<file path="config.mk">
export PLATFORM = ihp-sg13g2
export DESIGN_NAME = cordic_seq_ctrl
export DESIGN_NICKNAME = d
export VERILOG_FILES = /design/src/rtl/cordic_seq_ctrl.sv
export SDC_FILE = /design/constraint.sdc
export NUM_CORES = 1
export LEC_CHECK = 0
export BUFFER_PORTS_ARGS = -buffer_cell sg13g2_buf_2
export CORE_MARGIN = 20
export CORE_UTILIZATION = 25
export CTS_BUF_LIST = sg13g2_buf_16
export DETAILED_ROUTE_END_ITERATION = 10
export SYNTH_ARGS = -nofsm -noshare
export SYNTH_HDL_FRONTEND = slang
export SYNTH_SLANG_ARGS = --single-unit
</file>
<file path="constraint.sdc">
create_clock -name clock -period 2.11 [get_ports clock]
set_clock_uncertainty 0.2 [all_clocks]
set_input_delay 0.422 -clock clock [delete_from_list [all_inputs] [get_ports clock]]
set_output_delay 0.422 -clock clock [all_outputs]
set_load 0.01 [all_outputs]
</file>
<file path="src/rtl/cordic_seq_ctrl.sv">
// cordic_seq_ctrl: sequences load, per-iteration enable/LUT address and rotation direction for a sequential CORDIC datapath.
module cordic_seq_ctrl #(
  parameter int NITER_MAX = 16,
  parameter int ADDR_W = 6,
  parameter int CNT_W = 5
) (
  input  logic clock,
  input  logic reset,
  input  logic start,
  input  logic abort,
  input  logic rotvec,
  input  logic [CNT_W-1:0] niter,
  input  logic z_sign,
  input  logic y_sign,
  output logic [ADDR_W-1:0] rom_addr,
  output logic load,
  output logic en,
  output logic dir,
  output logic mode,
  output logic busy,
  output logic done
);
  typedef enum logic [1:0] {IDLE, LOAD, ITER, DONE} state_t;
  state_t state;
  logic [CNT_W-1:0] cnt, last, n_eff;
  assign n_eff = (niter == '0 || niter > CNT_W'(NITER_MAX)) ? CNT_W'(NITER_MAX) : niter;
  assign rom_addr = ADDR_W'(cnt);
  // Direction steers z towards 0 in rotation mode, y towards 0 in vectoring mode.
  assign dir = en & (mode ? y_sign : ~z_sign);
  always_ff @(posedge clock or posedge reset) begin
    if (reset) begin
      state <= IDLE;
      cnt <= '0;
      last <= '0;
      mode <= 1'b0;
      load <= 1'b0;
      en <= 1'b0;
      busy <= 1'b0;
      done <= 1'b0;
    end else begin
      load <= 1'b0;
      done <= 1'b0;
      case (state)
        IDLE: if (start && !abort) begin
          state <= LOAD;
          mode <= rotvec;
          last <= n_eff - CNT_W'(1);
          cnt <= '0;
          load <= 1'b1;
          busy <= 1'b1;
        end
        LOAD: if (abort) begin
          state <= IDLE;
          busy <= 1'b0;
        end else begin
          state <= ITER;
          en <= 1'b1;
        end
        ITER: if (abort || cnt == last) begin
          state <= abort ? IDLE : DONE;
          done <= !abort;
          en <= 1'b0;
          busy <= 1'b0;
          cnt <= '0;
        end else begin
          cnt <= cnt + CNT_W'(1);
        end
        default: state <= IDLE;
      endcase
    end
  end
endmodule

</file>
Word-level counts from Yosys, hierarchy flattened
Cells that the tools add are included.
Storage, ports and cells
  flip-flop bits (word level): 17
  bits in latches: 0
  bits in writable memories: 0
  logic and storage cells: 54
  memories kept: 0
  bits of input ports: 12
  output and inout bits: 12
  ROM bits: 0
Operators by class
  mux-type cells: 20
  divide/modulo/power cells: 0
  magnitude comparators: 1
  bitwise logic cells: 2
  $mul: 0
  add/sub/neg operators: 2
  reduce and logical (&&, ||, !) cells: 14
  eq/ne operators: 7
  shift-type cells: 0
Operators by type and width (count)
  $mux 5: 3
  $pmux 5 s2: 1
  $mux 1: 9
  $mux 2: 4
  $ne 2x2->1 const B: 4
  $pmux 2 s3: 1
  $reduce_and 2->1: 3
  $add 5x1->5 const B: 1
  $eq 5x5->1: 1
  $gt 5x5->1 const B: 1
  $logic_not 5->1: 1
  $sub 5x1->5 const B: 1
  $reduce_and 4->1: 1
  $reduce_bool 2->1: 2
  $pmux 1 s3: 1
  $reduce_and 3->1: 1
  $reduce_bool 3->1: 1
  $eq 2x1->1 const B: 1
  $eq 2x2->1 const B: 1
  $logic_not 2->1: 1
  $logic_or 1x1->1: 2
  $pmux 1 s2: 1
  $and 1x1->1: 1
  $logic_and 1x1->1: 1
  2 further kinds: 2

Logic depth before layout (Yosys ltp)
  depth in word-level cells: 4
  gate-level depth with buffers: 7

Worst setup path before layout
No wires, ideal clock.
  path type: input-to-reg
  from: input abort
  to: register mode
  path buffers: 2
  setup time: 0.122 ns
  setup slack: 0.821 ns
  stages on the path: 6
  arrival: 0.967 ns
  data required time: 1.788 ns
  path through: buf_8 -> nand2b_1 -> or3_1 -> buf_4 -> inv_4 -> mux2_1
Between the ends
  longest elaborated chain between the ends: 3
RTL lines
  start: declaration: line 10  | input logic abort,
  $logic_not 1->1: line 44  | IDLE: if (start && !abort) begin
  $logic_and 1x1->1: line 44
  $reduce_and 2->1 (no line)
  end signal: assignment: line 46  | mode <= rotvec;
  end: declaration: line 19  | output logic mode,
Every way passes these cells.
A chain may end at the register's enable or synchronous reset.

Worst setup path in the final report
  from: input y_sign
  to: output dir
Between the ends
  longest elaborated chain between the ends: 2
RTL lines
  start: declaration: line 14  | input logic y_sign,
  $mux 1: line 29  | assign dir = en & (mode ? y_sign : ~z_sign);
  $and 1x1->1: line 29
  end: declaration: line 18  | output logic dir,
Every way passes these cells.

==> impl_metrics.yaml <==
run_status:
  status: "finished clean"
cells_and_area:
  stdcell_count: 119
  antenna_cells: 0
  drive_gt1_share_pct: 26.05
  nFillCells: 397
  regArea_um2: 783.8
  multi_input_area_um2: 676.8
  areaGrowthSynthToFinish_pct: 25.61
  layout_commonest_cell: "buf_2"
  final_nets: 133
  mostFrequentLayoutCells: "22 x buf_2, 16 x dfrbpq_1, 9 x inv_1"
setup_path:
  r2r-start: "cnt[1]$_DFFE_PP0P_"
  cp-start-kind: "primary input"
  r2r-end: "state[0]$_DFFE_PP0P_"
  reg2reg_depth: 4
  cp-end-kind: "output pin"
  critPathCapture: "dir"
  ff2ff_setup_slack_ns: 0.95
  cp_data_arrival_time_ns: 0.73
  cp-startpoint: "y_sign"
  critical_path_required_ns: 1.49
  crit_type: "primary input to output pin"
  crit_fanout: 1
flow_run:
  cap_violations: 0
sta:
  finalCritPeriodShare_pct: 64.29
  fmax_mhz: 737.2
  drv_fanout: 0
  hold_viol: 0
  layout_min_cycle_time_ns: 1.356
  drv_slew: 0
  post-route-worst-setup-slack_ns: 0.7535
  finalSetupViolCount: 0
  tns_ns: 0
  tightest_slew_ns: 0.2406
  rsz0062_at_grt: "no"
  relSlewSlack_pct: 90.41
synth:
  syn_area_mm2: 0.001573
  synth_nets: 104
  yosysUniqueCellTypes: 29
  ys.flop_type: "dfrbpq_1"
  syn-mean-instance-area_um2: 17.10
  synth_seq_cells: 16
  synth_warnings: 1
  synth_seq_area_share_pct: 49.83
  synthCells: 92
floorplan:
  die_y_um: 119.3
  io_pins: 24
  die-area_mm2: 0.01424
  die_x_um: 119.3
  start_util_pct: 26.43
  tapCellCount: 0
  fp-row-count: 20
  core_area_mm2: 0.005951
route:
  drt_iter0_drc: 34
  vias: 730
  routed_wl_um: 2874
  drt-wirelength-per-cell_um: 24.15
  wl_metal2_um: 1476
  top_layer: "Metal4"
  route.detailed.drc: 0
  final_antenna_net_count: 0
  route.metal4.wl_um: 31
  firstDrtPassIters: 4
  routed_via_density: 6.134
  dr_wl_metal3_um: 1365
grt:
  grt_usage_pct: 3.066
  antenna_found_initial: 0
  grt_pass1_vias: 748
  grt_pass1_wl_um: 4500
  grt-ovfl-total: 0
  grt_max_degree: 9
worst_hold_path:
  worstHoldStart: "last[0]$_DFFE_PP0P_"
  hold_class: "flip-flop to flip-flop"
pwr:
  p_leak_uw: 0.2589
  p_per_area_mw_per_mm2: 651.1
  total_power_uw: 1287
  ir_drop_v: 0.003974
clock_network:
  cts_tree: "built"
  path_clk_slew_ns: 0.02
  cts_hold_buf: 0
  cts_root_buffer: "buf_16"
  clk_latency_ns: 0.13
  clockBufferDepth: 2
  cts_resized: 0
  cts_buffers: 5
  htree_levels: 2
  cts_setup_buffers: 0
  clock-sinks: 16
place:
  preCtsSetupSlack_ns: 0.6858
  gp_congestion: 0.5007
  place_inst: 114
  place.detailed.hpwl_um: 2278
  io_buffer_count: 22
==> power by group <==
group          internal [uW]  switching [uW]
sequential               545            57.4
clock                    344             103
combinational            109             128
total                    998             289
==> worst min path at each step <==
stage                          endpoint  cells past startpoint
finish              last[0]$_DFFE_PP0P_                      2
global route        last[3]$_DFFE_PP0P_                      2
CTS                 last[0]$_DFFE_PP0P_                      2
detailed placement     busy$_DFFE_PP0P_                      2
global placement    last[0]$_DFFE_PP0P_                      2
floorplan           last[0]$_DFFE_PP0P_                      2
==> kinds of logic (layout without fill, tap and decap cells) <==
| group | after synthesis | in the layout | share of synthesized area, % |
|---|---|---|---|
| buffers and inverters | 13 | 40 | 6.690 |
| multiplexers | 1 | 1 | 1.154 |
| AND/OR/NAND/NOR | 31 | 31 | 19.96 |
| flip-flops | 16 | 16 | 49.83 |
| other | 1 | 1 | 0.4614 |
| AO/OA/AOI/OAI | 24 | 24 | 16.37 |
| XOR/XNOR | 6 | 6 | 5.537 |
==> worst max-delay path: stages <==
cell	delay [ns]
buf_2	0.05
nand2_1	0.04
o21ai_1	0.04
and2_1	0.10
buf_2	0.08
==> synthesized netlist by cell type (all sizes together), types with 3 or more instances <==
library cell | number | area (um2)
a21o | 6 | 76.20
buf | 3 | 45.36
a21oi | 4 | 36.29
nand2 | 7 | 50.80
xor2 | 4 | 58.06
nor3 | 3 | 34.47
o21ai | 8 | 72.58
nand2b | 3 | 27.22
nand4 | 3 | 32.66
a22oi | 4 | 43.39
dfrbpq | 16 | 783.8
or4 | 3 | 43.55
inv | 10 | 59.88
nor2 | 5 | 36.29
==> area by class of cell <==
class / instances / area share, %
clock buffer: 5 / 11.48
inverter: 10 / 3.030
multi-input combinational: 62 / 34.25
sequential: 16 / 39.67
tie: 1 / 0.3673
timing repair buffer: 25 / 11.20
==> through the flow <==
stage / hold slack, ns / area (um2) / util [%]
floorplan: 0.07036 / 1573 / -
global placement: 0.08131 / 1749 / 29.39
detailed placement: 0.09326 / 1749 / 29.39
CTS: 0.09873 / 1976 / 33.20
global route: 0.1218 / 1976 / 33.20
finish: 0.09474 / 1976 / 33.20
==> flip-flops by register name, indices dropped and copies added, names as in the netlist <==
signal / cells
busy: 1
cnt: 5
done: 1
en: 1
last: 4
load: 1
mode: 1
state: 2
==> layer usage <==
layer / vias to the layer above / global-route usage, %
Metal5: - / 0
Metal4: 0 / 0
Metal3: 10 / 5.359
Metal2: 326 / 7.111
Metal1: 394 / -
Power figures use the tool's default switching activity.
